`src/rtl/sipo_load_ctrl_pkg.sv`:
```
// -----------------------------------------------------------------------------
// sipo_load_ctrl_pkg
// Shared definitions for the X-operand SIPO load controller and its counter:
//   - default geometry of the SIPO bank (component width, PE count, depth)
//   - controller state encoding
//   - index-width helper that never returns a zero width
// -----------------------------------------------------------------------------
package sipo_load_ctrl_pkg;

   // Default bank geometry
   localparam int DEF_DATA_WIDTH = 16;
   localparam int DEF_PE_NUM     = 256;
   localparam int DEF_REG_DEPTH  = 32;

   // Controller states
   typedef enum logic [1:0] {
      ST_IDLE = 2'd0,
      ST_LOAD = 2'd1,
      ST_KEEP = 2'd2
   } ld_state_e;

   // Index width for a counter over n entries; a single-entry counter still
   // gets one bit so that no vector collapses to zero width.
   function automatic int idx_width(input int n);
      return (n > 1) ? $clog2(n) : 1;
   endfunction

endpackage

```
`src/rtl/sipo_load_ctrl_ld_counter.sv`:
```
// -----------------------------------------------------------------------------
// ld_counter
// Two-level word/PE counter used to sequence loads into a bank of shift
// registers. The inner (word) counter runs 0..REG_DEPTH-1; each time it wraps,
// the outer (PE) counter advances. After the very last word of the last PE
// both counters return to zero on their own.
//
// Ports:
//   clk       in   clock, rising edge
//   rst_n     in   asynchronous active-low reset
//   clr_i     in   synchronous clear of both counters (wins over inc_i)
//   inc_i     in   advance by one word
//   pe_cnt_o  out  current PE index
//   tc_o      out  terminal count: current word is the last word of the last PE
// -----------------------------------------------------------------------------
module ld_counter
   import sipo_load_ctrl_pkg::*;
#(
   parameter int PE_NUM    = DEF_PE_NUM,
   parameter int REG_DEPTH = DEF_REG_DEPTH,
   parameter int PE_AW     = idx_width(PE_NUM),
   parameter int RD_AW     = idx_width(REG_DEPTH)
) (
   input  logic             clk,
   input  logic             rst_n,
   input  logic             clr_i,
   input  logic             inc_i,
   output logic [PE_AW-1:0] pe_cnt_o,
   output logic             tc_o
);

   logic [RD_AW-1:0] reg_cnt_q, reg_cnt_d;
   logic [PE_AW-1:0] pe_cnt_q,  pe_cnt_d;
   logic             reg_last;
   logic             pe_last;

   assign reg_last = (reg_cnt_q == RD_AW'(REG_DEPTH - 1));
   assign pe_last  = (pe_cnt_q  == PE_AW'(PE_NUM - 1));

   always_comb begin
      reg_cnt_d = reg_cnt_q;
      pe_cnt_d  = pe_cnt_q;
      if (clr_i) begin
         reg_cnt_d = '0;
         pe_cnt_d  = '0;
      end else if (inc_i) begin
         if (reg_last) begin
            reg_cnt_d = '0;
            // Explicit wrap so non-power-of-two PE counts also return to 0
            pe_cnt_d  = pe_last ? '0 : pe_cnt_q + PE_AW'(1);
         end else begin
            reg_cnt_d = reg_cnt_q + RD_AW'(1);
         end
      end
   end

   always_ff @(posedge clk or negedge rst_n) begin
      if (!rst_n) begin
         reg_cnt_q <= '0;
         pe_cnt_q  <= '0;
      end else begin
         reg_cnt_q <= reg_cnt_d;
         pe_cnt_q  <= pe_cnt_d;
      end
   end

   assign pe_cnt_o = pe_cnt_q;
   assign tc_o     = reg_last & pe_last;

endmodule

```
`src/rtl/sipo_load_ctrl.sv`:
```
// -----------------------------------------------------------------------------
// sipo_load_ctrl
// Load controller for the X-operand serial-in/parallel-out bank feeding the PE
// array. Accepts complex words over a valid/ready handshake and issues each
// accepted word, one cycle later, to exactly one PE shift register. REG_DEPTH
// words go to each PE in turn; after the final word of the last PE the bank is
// frozen (KEEP) until the array releases it or a new batch is started.
//
// Ports:
//   clk          in   clock, rising edge
//   rst_n        in   asynchronous active-low reset
//   start_i      in   begin a batch (honoured in IDLE and KEEP)
//   release_i    in   array done with the bank, back to IDLE (KEEP only)
//   s_valid_i    in   input word valid
//   s_data_i     in   input word {real, imag}, 2*DATA_WIDTH bits
//   s_ready_o    out  word accepted this cycle if s_valid_i is high
//   ce_o         out  shift enable for the PE selected by pe_sel_o
//   pe_sel_o     out  PE index receiving srl_din_o
//   srl_din_o    out  word for the selected shift register, 0 when ce_o=0
//   busy_o       out  loading
//   loaded_o     out  bank contents valid (KEEP)
//   done_o       out  one-cycle pulse together with the final ce_o of a batch
// -----------------------------------------------------------------------------
module sipo_load_ctrl
   import sipo_load_ctrl_pkg::*;
#(
   parameter int DATA_WIDTH = DEF_DATA_WIDTH,
   parameter int PE_NUM     = DEF_PE_NUM,
   parameter int REG_DEPTH  = DEF_REG_DEPTH,
   parameter int PE_AW      = idx_width(PE_NUM),
   parameter int RD_AW      = idx_width(REG_DEPTH)
) (
   input  logic                    clk,
   input  logic                    rst_n,
   input  logic                    start_i,
   input  logic                    release_i,
   input  logic                    s_valid_i,
   input  logic [2*DATA_WIDTH-1:0] s_data_i,
   output logic                    s_ready_o,
   output logic                    ce_o,
   output logic [PE_AW-1:0]        pe_sel_o,
   output logic [2*DATA_WIDTH-1:0] srl_din_o,
   output logic                    busy_o,
   output logic                    loaded_o,
   output logic                    done_o
);

   ld_state_e               state_q, state_d;
   logic                    s_ready_q;
   logic                    busy_q;
   logic                    loaded_q;
   logic                    ce_q;
   logic [PE_AW-1:0]        pe_sel_q;
   logic [2*DATA_WIDTH-1:0] srl_din_q;
   logic                    done_q;

   logic                    accept;
   logic                    cnt_clr;
   logic                    cnt_tc;
   logic [PE_AW-1:0]        pe_cnt;

   // s_ready_q is only ever high in LOAD, so accept needs no state term
   assign accept = s_valid_i & s_ready_q;

   ld_counter #(
      .PE_NUM    (PE_NUM),
      .REG_DEPTH (REG_DEPTH),
      .PE_AW     (PE_AW),
      .RD_AW     (RD_AW)
   ) u_ld_counter (
      .clk      (clk),
      .rst_n    (rst_n),
      .clr_i    (cnt_clr),
      .inc_i    (accept),
      .pe_cnt_o (pe_cnt),
      .tc_o     (cnt_tc)
   );

   always_comb begin
      state_d = state_q;
      cnt_clr = 1'b0;
      unique case (state_q)
         ST_IDLE: begin
            if (start_i) begin
               state_d = ST_LOAD;
               cnt_clr = 1'b1;
            end
         end
         ST_LOAD: begin
            // start is ignored here; the counter wraps itself on the last word
            if (accept && cnt_tc) begin
               state_d = ST_KEEP;
            end
         end
         ST_KEEP: begin
            // A reload request wins over a simultaneous release
            if (start_i) begin
               state_d = ST_LOAD;
               cnt_clr = 1'b1;
            end else if (release_i) begin
               state_d = ST_IDLE;
            end
         end
         default: begin
            state_d = ST_IDLE;
            cnt_clr = 1'b1;
         end
      endcase
   end

   // State, decoded status flags and the registered issue stage
   always_ff @(posedge clk or negedge rst_n) begin
      if (!rst_n) begin
         state_q   <= ST_IDLE;
         s_ready_q <= 1'b0;
         busy_q    <= 1'b0;
         loaded_q  <= 1'b0;
         ce_q      <= 1'b0;
         pe_sel_q  <= '0;
         srl_din_q <= '0;
         done_q    <= 1'b0;
      end else begin
         state_q   <= state_d;
         s_ready_q <= (state_d == ST_LOAD);
         busy_q    <= (state_d == ST_LOAD);
         loaded_q  <= (state_d == ST_KEEP);

         ce_q      <= accept;
         done_q    <= accept & cnt_tc;
         srl_din_q <= accept ? s_data_i : '0;
         if (accept) begin
            pe_sel_q <= pe_cnt;
         end
      end
   end

   assign s_ready_o = s_ready_q;
   assign busy_o    = busy_q;
   assign loaded_o  = loaded_q;
   assign ce_o      = ce_q;
   assign pe_sel_o  = pe_sel_q;
   assign srl_din_o = srl_din_q;
   assign done_o    = done_q;

endmodule

```
`config.mk`:
```
export PLATFORM = ihp-sg13g2
export DESIGN_NAME = sipo_load_ctrl
export DESIGN_NICKNAME = d
export VERILOG_FILES = /design/src/rtl/sipo_load_ctrl_pkg.sv /design/src/rtl/sipo_load_ctrl_ld_counter.sv /design/src/rtl/sipo_load_ctrl.sv
export SDC_FILE = /design/constraint.sdc
export NUM_CORES = 1
export LEC_CHECK = 0
export ABC_AREA = 0
export BUFFER_PORTS_ARGS = -buffer_cell sg13g2_buf_1
export CORE_MARGIN = 30
export CORE_UTILIZATION = 40
export CTS_CLUSTER_DIAMETER = 60
export DETAILED_ROUTE_END_ITERATION = 10
export PLACE_DENSITY_LB_ADDON = 0.08
export SLEW_MARGIN = 20
export SYNTH_ARGS = -nofsm -noshare
export SYNTH_HDL_FRONTEND = slang
export SYNTH_SLANG_ARGS = --single-unit
```
`constraint.sdc`:
```
create_clock -name clk -period 1.9 [get_ports clk]
set_input_delay 0.475 -clock clk [delete_from_list [all_inputs] [get_ports clk]]
set_output_delay 0.475 -clock clk [all_outputs]
set_load 0.02 [all_outputs]
```
==> run_results.csv, run 1 <==
group,metric,value,unit
cells_and_area,area_growth,27.2,%
job,max-cap-violations,0,
drt,wl_metal2,4190,um
timing,fmax,765,MHz
power_and_ir_drop,p_total,0.00308,W
critical_path,cp_slowest_stage_delay,0.21,ns
critical_path,critical_path.most_common_cell,"buf_1",
die,taps,0,
synth,yosysUniqueCellTypes,22,
worst_hold_path,hold_path_class,"in -> reg",
timing,finalMaxSlewViolations,0,
drt,routed_wirelength,8010,um
grt,grt_pass1_vias,1605,
power_and_ir_drop,p_clk_frac,0.322,
critical_path,cp.required,1.42,ns
die,die_y,160,um
drt,wl_per_cell,27.3,um
clock_tree,cts_resized,0,
synth,yosys_warnings,1,
synth,avgSynthCellArea,22.5,sq um
grt,grt_usage,0.0443,
die,io_pins,82,
status,violations,"fanout limit",
timing,timing.final.crit_share,0.688,
timing,worstMarginPinSlew,0.309,ns
cells_and_area,layout-drive-gt1-share,0.0782,
drt,initialDrtViolationCount,65,
timing,worst_slack,0.592,ns
drt,drc_errors,0,
cells_and_area,design_area,5120,sq um
power_and_ir_drop,p_per_area,601,nW/um^2
cells_and_area,antenna_cells,0,
power_and_ir_drop,power_frac_seq,0.596,
clock_tree,post-cts-setup-buffers,0,
die,core_area,9810,sq um
timing,fin_setup_tns,0,ns
place,globalplace.congestion,0.546,
critical_path,crit_chain,"buf_1, buf_1",
timing,relSlewSlack,0.877,
grt,grt_pass1_wl,11800,um
power_and_ir_drop,p_sw,0.000539,W
power_and_ir_drop,intPower,0.00254,W
drt,drt_first_pass_iters,4,
timing,setup_viol,0,
synth,synth_fp_nets,216,
clock_tree,cts_buffers,17,
clock_tree,cts-root-buf,"buf_4",
critical_path,critPathCaptureType,"primary output",
synth,netlist_area,4020,sq um
grt,grt_antenna_before_repair,0,
power_and_ir_drop,sw_frac_of_total,0.175,
drt,metal3_length,3800,um
grt,grt-ovfl-total,0,
clock_tree,cts_tree,"done",
timing,drv_fanout,1,
die,row_count,26,
cells_and_area,finalCoreUtilization,0.521,
clock_tree,clk_pin_slew,0.03,ns
grt,grt_max_degree,17,
clock_tree,insertion_delay,0.33,ns
critical_path,crit_type,"reg -> out",
drt,dr_wl_metal4,23,um
place,post-place-ws,0.374,ns
cells_and_area,layout_commonest_cell,"buf_1",
cells_and_area,layout_common_cells,"97 x buf_1, 57 x dfrbpq_1, 33 x and2_1, 19 x nor2_1, 18 x inv_1",
synth,synthFlopType,"dfrbpq_1",
place,portBuffers,81,
synth,synth_seq_cells,57,
critical_path,arrival,0.83,ns
clock_tree,hold_buffers,0,
clock_tree,htree_levels,4,
power_and_ir_drop,leakagePower,321,nW
critical_path,cp-start-kind,"flip-flop",
cells_and_area,nNetsFinal,326,
die,initial_core_util,0.410,
clock_tree,clockBufferDepth,2,
drt,vias_per_cell,5.12,
synth,synth_cells,179,
timing,rsz0062_at_grt,"no",
place,hpwl,6410,um
place,place_area,4690,sq um
critical_path,path_max_fanout,6,
status,status,"finished, violations left",
critical_path,crit_slowest_cell,"dfrbpq_1",
synth,ys_seq_area_frac,0.694,
clock_tree,cts.sinks,57,
die,fp.dieW,160,um
power_and_ir_drop,combinationalPowerShare,0.082,
timing,fin_crit,1.31,ns
die,dieArea,25700,sq um
drt,via_count,1504,
timing,skew,0.00264,ns
drt,postRouteAntennaNets,0,
power_and_ir_drop,peakVddDrop,4.35,mV
timing,hold_violations,0,
## layer usage
layer,track usage,part of all wire
Metal2,0.104,0.52
Metal5,0,0
Metal4,0,0.0029
Metal3,0.0761,0.47
## cells by family (layout without fill, tap and decap cells)
family,count (synthesis),count (layout),share of synthesized area
XOR/XNOR,3,3,0.0108
multiplexers,17,17,0.0771
AO/OA/AOI/OAI,6,6,0.0144
AND/OR/NAND/NOR,75,75,0.170
flip-flops,57,57,0.694
buffers and inverters,21,136,0.0338
## through the flow
step / cells / hold slack, ns
after CTS: 294 / 0.277
after detailed placement: 270 / 0.309
after global placement: 270 / 0.308
final: 294 / 0.287
after floorplan: 179 / 0.299
after global routing: 294 / 0.264
## state kept, by name, indices dropped and copies added (netlist names)
register,count
loaded_o,1
u_ld_counter.pe_cnt_o,8
u_ld_counter.reg_cnt_q,5
pe_sel_o,8
srl_din_o,32
ce_o,1
done_o,1
busy_o,1
## power by group through the flow
stage / Clock [W] / Combinational [W] / Sequential, W
2_1_floorplan: 0 / 0.000123 / 0.00188
3_3_place_gp: 0 / 0.000258 / 0.00185
3_5_place_dp: 0 / 0.000260 / 0.00185
4_1_cts: 0.00101 / 0.000261 / 0.00183
5_1_grt: 0.00107 / 0.000283 / 0.00184
6_report: 0.000992 / 0.000253 / 0.00183
## Yosys cell counts, drive strengths merged (2+ instances only)
cell     n  area [sq um]
inv     11          59.9
mux2    17           310
o21ai    3          27.2
nor2    19           138
nor4     6          76.2
nor3     3          27.2
and2    33           299
buf     10          76.2
nand3    5          45.4
nand3b   2          25.4
dfrbpq  57          2790
a21oi    2          18.1
xnor2    2          29.0
nand4    3          32.7
nand2    2          14.5
## final cells by class
| type | count | area, sq um |
|---|---|---|
| inverters | 11 | 59.9 |
| multi-input cells | 101 | 1090 |
| clock inverters | 7 | 38.1 |
| fillers | 555 | 4700 |
| clock buffers | 17 | 392 |
| repair buffers | 101 | 740 |
| flip-flops and latches | 57 | 2790 |
## path summary, 6_finish.rpt
check / start / end / slack (ns) / cells past startpoint
max: busy_o / busy_o / 0.59 / 2
min in group asynchronous: rst_n / srl_din_o[24] / 0.43 / 1
min reg2reg: pe_sel_o[6] / pe_sel_o[6] / 0.31 / 1
min: s_data_i[14] / srl_din_o[14] / 0.29 / 2
max reg2reg: busy_o / u_ld_counter.pe_cnt_o[5] / 0.72 / 4
max in group asynchronous: rst_n / srl_din_o[0] / 1.00 / 3
## worst max-delay path: cells and delay by family, from the launching register on
family / cells / cell delay, ns
flip-flops: 1 / 0.21
buffers and inverters: 2 / 0.29
(Power assumes the default switching activity.)
==> run 2, diff against run 1 <==
ABC_AREA = 1   (was 0)
clock period = 1.1 ns   (was 1.9 ns; I/O delays follow)
==> run 2 against run 1 <==
Against the previous run: the run still ends with fanout limit unresolved; synthesized area is 3.8% lower; final cell count up 3.7%; critical path depth shrank 1; worst hold slack worse by 0.20 ns; count of clock-buffer cells in the layout did not move; flip-flop and latch count did not move; global-route usage about the same; routed wire length down 3.1%; combinational power increased by 37%; non-clock buffer count increased by 4; sequential share of layout area grew 0.67 points.
==> run_results.csv, run 2 <==
group,metric,value,unit
drt,routed_wirelength,7770,um
critical_path,worstReg2RegEnd,"pe_sel_o[3]",
clock_tree,cts-root-buf,"buf_4",
critical_path,cp_slowest_stage_delay,0.24,ns
critical_path,arrival,0.73,ns
die,die_y,158,um
timing,skew,0.00269,ns
clock_tree,post-cts-setup-buffers,0,
critical_path,reg2reg_from,"busy_o",
power_and_ir_drop,p_total,0.00508,W
grt,grt_antenna_before_repair,0,
clock_tree,cts_resized,0,
place,hpwl,6350,um
timing,finalMaxSlewViolations,0,
power_and_ir_drop,intPower,0.00425,W
grt,grt_pass1_wl,11300,um
power_and_ir_drop,p_per_area,1010,nW/um^2
worst_hold_path,worstHoldStart,"s_data_i[23]",
drt,postRouteAntennaNets,0,
timing,fmax,993,MHz
critical_path,crit_type,"reg -> out",
drt,drt_first_pass_iters,4,
clock_tree,cts.sinks,57,
drt,vias_per_cell,4.81,
place,globalplace.congestion,0.569,
critical_path,path_max_fanout,6,
synth,synth_area_leaders,"dfrbpq_1 72%, nor2b_1 8.4%, nor2_1 3.4%, nand2_1 2.8%, nor3_1 2.6%",
synth,ys_seq_area_frac,0.722,
timing,hold_violations,0,
synth,netlist_top_cells_count,"57 x dfrbpq_1, 36 x nor2b_1, 18 x nor2_1",
die,core_area,9250,sq um
timing,fin_setup_tns,0,ns
synth,synth_cells,183,
synth,yosys.area.top_type,"dfrbpq_1",
timing,drv_fanout,1,
timing,fin_crit,1.01,ns
status,status,"finished, violations left",
power_and_ir_drop,combinationalPowerShare,0.068,
worst_hold_path,hold_end,"srl_din_o[23]",
drt,initialDrtViolationCount,32,
die,dieArea,25100,sq um
die,fp.dieW,158,um
grt,grt-ovfl-total,0,
die,io_pins,82,
cells_and_area,area_growth,30.6,%
clock_tree,cts_buffers,17,
timing,timing.hold.ws,0.0880,ns
timing,worstMarginPinSlew,0.222,ns
power_and_ir_drop,p_clk_frac,0.335,
synth,synth.most_common_cell,"dfrbpq_1",
cells_and_area,fin_cells,305,
timing,relSlewSlack,0.911,
worst_hold_path,min_path_cells,2,
critical_path,crit_chain,"buf_1",
drt,drc_errors,0,
grt,grt_pass1_vias,1656,
place,post-place-ws,0.0576,ns
die,taps,0,
critical_path,path_buf_inv,1,
clock_tree,clk_pin_slew,0.03,ns
die,initial_core_util,0.418,
worst_hold_path,hold_path_class,"in -> reg",
synth,netlist_area,3870,sq um
cells_and_area,layout-drive-gt1-share,0.108,
critical_path,critPathTopFamily,"flip-flops",
drt,via_count,1467,
cells_and_area,layout_commonest_cell,"buf_1",
synth,yosysUniqueCellTypes,18,
power_and_ir_drop,leakagePower,290,nW
status,violations,"fanout limit",
timing,setup_viol,0,
drt,wl_per_cell,25.5,um
clock_tree,hold_buffers,0,
power_and_ir_drop,sw_frac_of_total,0.164,
clock_tree,cts_tree,"done",
critical_path,critPathCaptureType,"primary output",
place,dp_cells,281,
synth,synth_seq_cells,57,
grt,grt_usage,0.0447,
job,max-cap-violations,0,
critical_path,crit_slowest_cell,"dfrbpq_1",
critical_path,cp-start-kind,"flip-flop",
timing,worst_slack,0.0927,ns
synth,synthFlopType,"dfrbpq_1",
synth,yosys_warnings,1,
cells_and_area,nNetsFinal,337,
place,portBuffers,81,
die,row_count,25,
clock_tree,htree_levels,4,
cells_and_area,antenna_cells,0,
synth,synth_fp_nets,220,
cells_and_area,largest_reg_flops,32,
clock_tree,clockBufferDepth,2,
synth,synth_top_area_frac,0.722,
cells_and_area,layout_common_cells,"98 x buf_1, 57 x dfrbpq_1, 36 x nor2b_1, 21 x inv_1",
timing,timing.final.crit_share,0.916,
power_and_ir_drop,power_frac_seq,0.597,
critical_path,r2r_slack,0.17,ns
grt,grt_max_degree,17,
clock_tree,insertion_delay,0.33,ns
synth,avgSynthCellArea,21.1,sq um
critical_path,r2r.worst_path.cells,5,
critical_path,cp.required,0.82,ns
power_and_ir_drop,p_sw,0.000834,W
power_and_ir_drop,peakVddDrop,4.85,mV
timing,rsz0062_at_grt,"no",
run 2: cell types whose count changed after synthesis, sizes merged, moves of 2 or more:
cell    before  now
nor2b        0   36
and2        33    0
nand2        2   19
mux2        17    3
nor3         3   12
nor4         6    0
o21ai        3    9
inv         11   15
buf         10    7
nand4        3    0
nand3        5    3
nand3b       2    0
xnor2        2    0
run 2: worst max path at each step:
stage                     slack [ns]  cells past startpoint       from                  endpoint
after floorplan                 0.17                      8     busy_o  u_ld_counter.pe_cnt_o[7]
after global placement          0.09                      6  s_valid_i               pe_sel_o[3]
after detailed placement        0.06                      6  s_valid_i               pe_sel_o[3]
after CTS                       0.07                      1     busy_o                    busy_o
after global routing            0.04                      1     busy_o                    busy_o
final                           0.09                      1     busy_o                    busy_o
run 2: layer usage:
metal	vias up	global-route usage	wire [um]
Metal3	2	0.0713	3510
Metal5	-	0	0
Metal2	612	0.112	4250
Metal4	0	0	3
Metal1	853	-	-
run 2: power groups by stage:
stage	sequential (W)	clock [W]	combinational, W
global route	0.00304	0.00183	0.000394
detailed placement	0.00306	0	0.000358
CTS	0.00303	0.00174	0.000358
floorplan	0.00310	0	0.000146
finish	0.00303	0.00170	0.000347
global placement	0.00306	0	0.000355
run 2: cell type report:
class,count,area (sq um)
inverter,15,83.5
multi-input combinational,104,934
clock buffer,17,392
fill,522,4200
clock inverter,7,38.1
timing repair buffer,105,815
sequential,57,2790
run 2: cell families (layout without fill, tap and decap cells):
logic type,after synthesis,in the layout,synth area share
and+or+nand+nor,90,90,0.200
AOI/OAI and AO/OA,11,11,0.0272
buffers and inverters,22,144,0.0370
DFF,57,57,0.722
muxes,3,3,0.0141
run 2: metrics by stage:
step	util	cell area [sq um]
3_3_place_gp	0.500	4620
5_1_grt	0.546	5050
2_1_floorplan	-	3870
4_1_cts	0.546	5050
3_5_place_dp	0.500	4620
6_report	0.546	5050
==> run 3, diff against run 2 <==
PLACE_DENSITY = 0.79   (was not set)
PLACE_DENSITY_LB_ADDON = not set   (was 0.08)
clock period = 1.15 ns   (was 1.1 ns; I/O delays follow)
==> run 3 against run 2 <==
Against the previous run: clock skew is essentially flat; routed wire length grew 2.1%; worst hold slack gained 0.015 ns; clock power shrank 5%; largest cell class unchanged; power shrank 4.4%; flip-flop and latch count is the same; sequential power shrank 4%; critical endpoint unchanged; non-clock buffer count shrank 3; global-route usage is essentially flat; the run still ends with fanout limit unresolved; design area grew 0.43%; register-to-register slack lost 0.04 ns.
==> run_results.csv, run 3 (same netlist as run 2, synthesis figures left out) <==
group,metric,value,unit
critical_path,path_max_fanout,5,
clock_tree,cts.sinks,57,
clock_tree,cts_buffers,17,
die,initial_core_util,0.418,
die,taps,0,
clock_tree,hold_buffers,0,
drt,drc_errors,0,
grt,grt_pass1_wl,11400,um
die,core_area,9250,sq um
cells_and_area,finalCoreUtilization,0.549,
critical_path,cp.required,0.86,ns
timing,finalMaxSlewViolations,0,
die,dieArea,25100,sq um
drt,via_count,1476,
worst_hold_path,hold_path_class,"in -> reg",
die,row_count,25,
timing,timing.final.crit_share,0.947,
place,portBuffers,81,
critical_path,cp-start-kind,"flip-flop",
power_and_ir_drop,peakVddDrop,6.16,mV
grt,grt-ovfl-total,0,
critical_path,crit_type,"reg -> out",
timing,relSlewSlack,0.924,
cells_and_area,regArea,2790,sq um
timing,hold_violations,0,
place,hpwl,6650,um
cells_and_area,multi_input_area,938,sq um
clock_tree,clockBufferDepth,2,
cells_and_area,area_growth,31.2,%
grt,grt_pass1_vias,1601,
timing,rsz0062_at_grt,"yes",
drt,drt_first_pass_iters,4,
critical_path,arrival,0.80,ns
clock_tree,post-cts-setup-buffers,0,
grt,grt_usage,0.0449,
die,fp.dieW,158,um
status,violations,"fanout limit",
timing,worstMarginPinSlew,0.190,ns
clock_tree,htree_levels,4,
timing,timing.hold.ws,0.103,ns
clock_tree,cts-root-buf,"buf_4",
cells_and_area,antenna_cells,0,
grt,grt_antenna_before_repair,0,
cells_and_area,layout_commonest_cell,"buf_1",
clock_tree,cts_tree,"done",
die,io_pins,82,
drt,vias_per_cell,4.89,
timing,setup_viol,0,
critical_path,critPathCaptureType,"primary output",
power_and_ir_drop,leakagePower,292,nW
timing,fin_crit,1.09,ns
grt,grt_max_degree,17,
timing,drv_fanout,1,
drt,wl_per_cell,26.3,um
timing,fmax,918,MHz
place,globalplace.congestion,0.563,
cells_and_area,fillCellCount,503,
job,max-cap-violations,0,
drt,routed_wirelength,7930,um
power_and_ir_drop,p_per_area,957,nW/um^2
cells_and_area,layout_common_cells,"94 x buf_1, 57 x dfrbpq_1, 36 x nor2b_1, 21 x inv_1, 21 x buf_8",
cells_and_area,nNetsFinal,334,
clock_tree,clk_pin_slew,0.03,ns
cells_and_area,layout-drive-gt1-share,0.116,
clock_tree,cts_resized,0,
power_and_ir_drop,p_total,0.00486,W
cells_and_area,largest_reg_flops,32,
timing,skew,0.00284,ns
drt,postRouteAntennaNets,0,
clock_tree,insertion_delay,0.33,ns
die,die_y,158,um
status,status,"finished, violations left",
drt,initialDrtViolationCount,53,
-- run 3: power breakdown --
part	internal, W	switching, W
registers	0.00286	0.0000357
logic	0.000142	0.000204
clock network	0.00106	0.000549
total	0.00407	0.000789
-- run 3: final timing paths --
kind	end	depth (start not counted)	start	slack (ns)
max	busy_o	2	busy_o	0.06
min in group asynchronous	pe_sel_o[7]	1	rst_n	0.25
max in group asynchronous	srl_din_o[4]	3	rst_n	0.61
max reg2reg	srl_din_o[16]	6	busy_o	0.13
min reg2reg	pe_sel_o[2]	2	pe_sel_o[2]	0.29
min	srl_din_o[12]	2	s_data_i[12]	0.10
-- run 3: metal layers --
layer / GRT usage / vias to the layer above / wire length, um / part of all wire
Metal5: 0 / - / 0 / 0
Metal4: 0 / 0 / 36 / 0.0045
Metal3: 0.0658 / 7 / 3290 / 0.42
Metal2: 0.120 / 607 / 4600 / 0.58
Metal1: - / 862 / - / -
-- run 3: area by class of cell --
class                      instances  share of cell area
multi-input combinational        104               0.185
timing repair buffer             102               0.164
clock buffer                      17              0.0772
inverter                          15              0.0164
clock inverter                     7             0.00751
sequential                        57               0.550
-- run 3: worst max-delay path, stage by stage, from the launching register on --
cell	delay, ns
dfrbpq_1	0.19
buf_1	0.13
buf_1	0.16
-- run 3: stage by stage --
stage               setup TNS, ns  cells  worst slack (ns)  area, sq um
floorplan                       0    183             0.223         3870
global placement         -0.00881    278          -0.00171         4640
detailed placement         -0.401    278           -0.0567         4640
CTS                             0    302            0.0348         5070
global route              -0.0229    302           -0.0123         5080
finish                          0    302            0.0609         5080
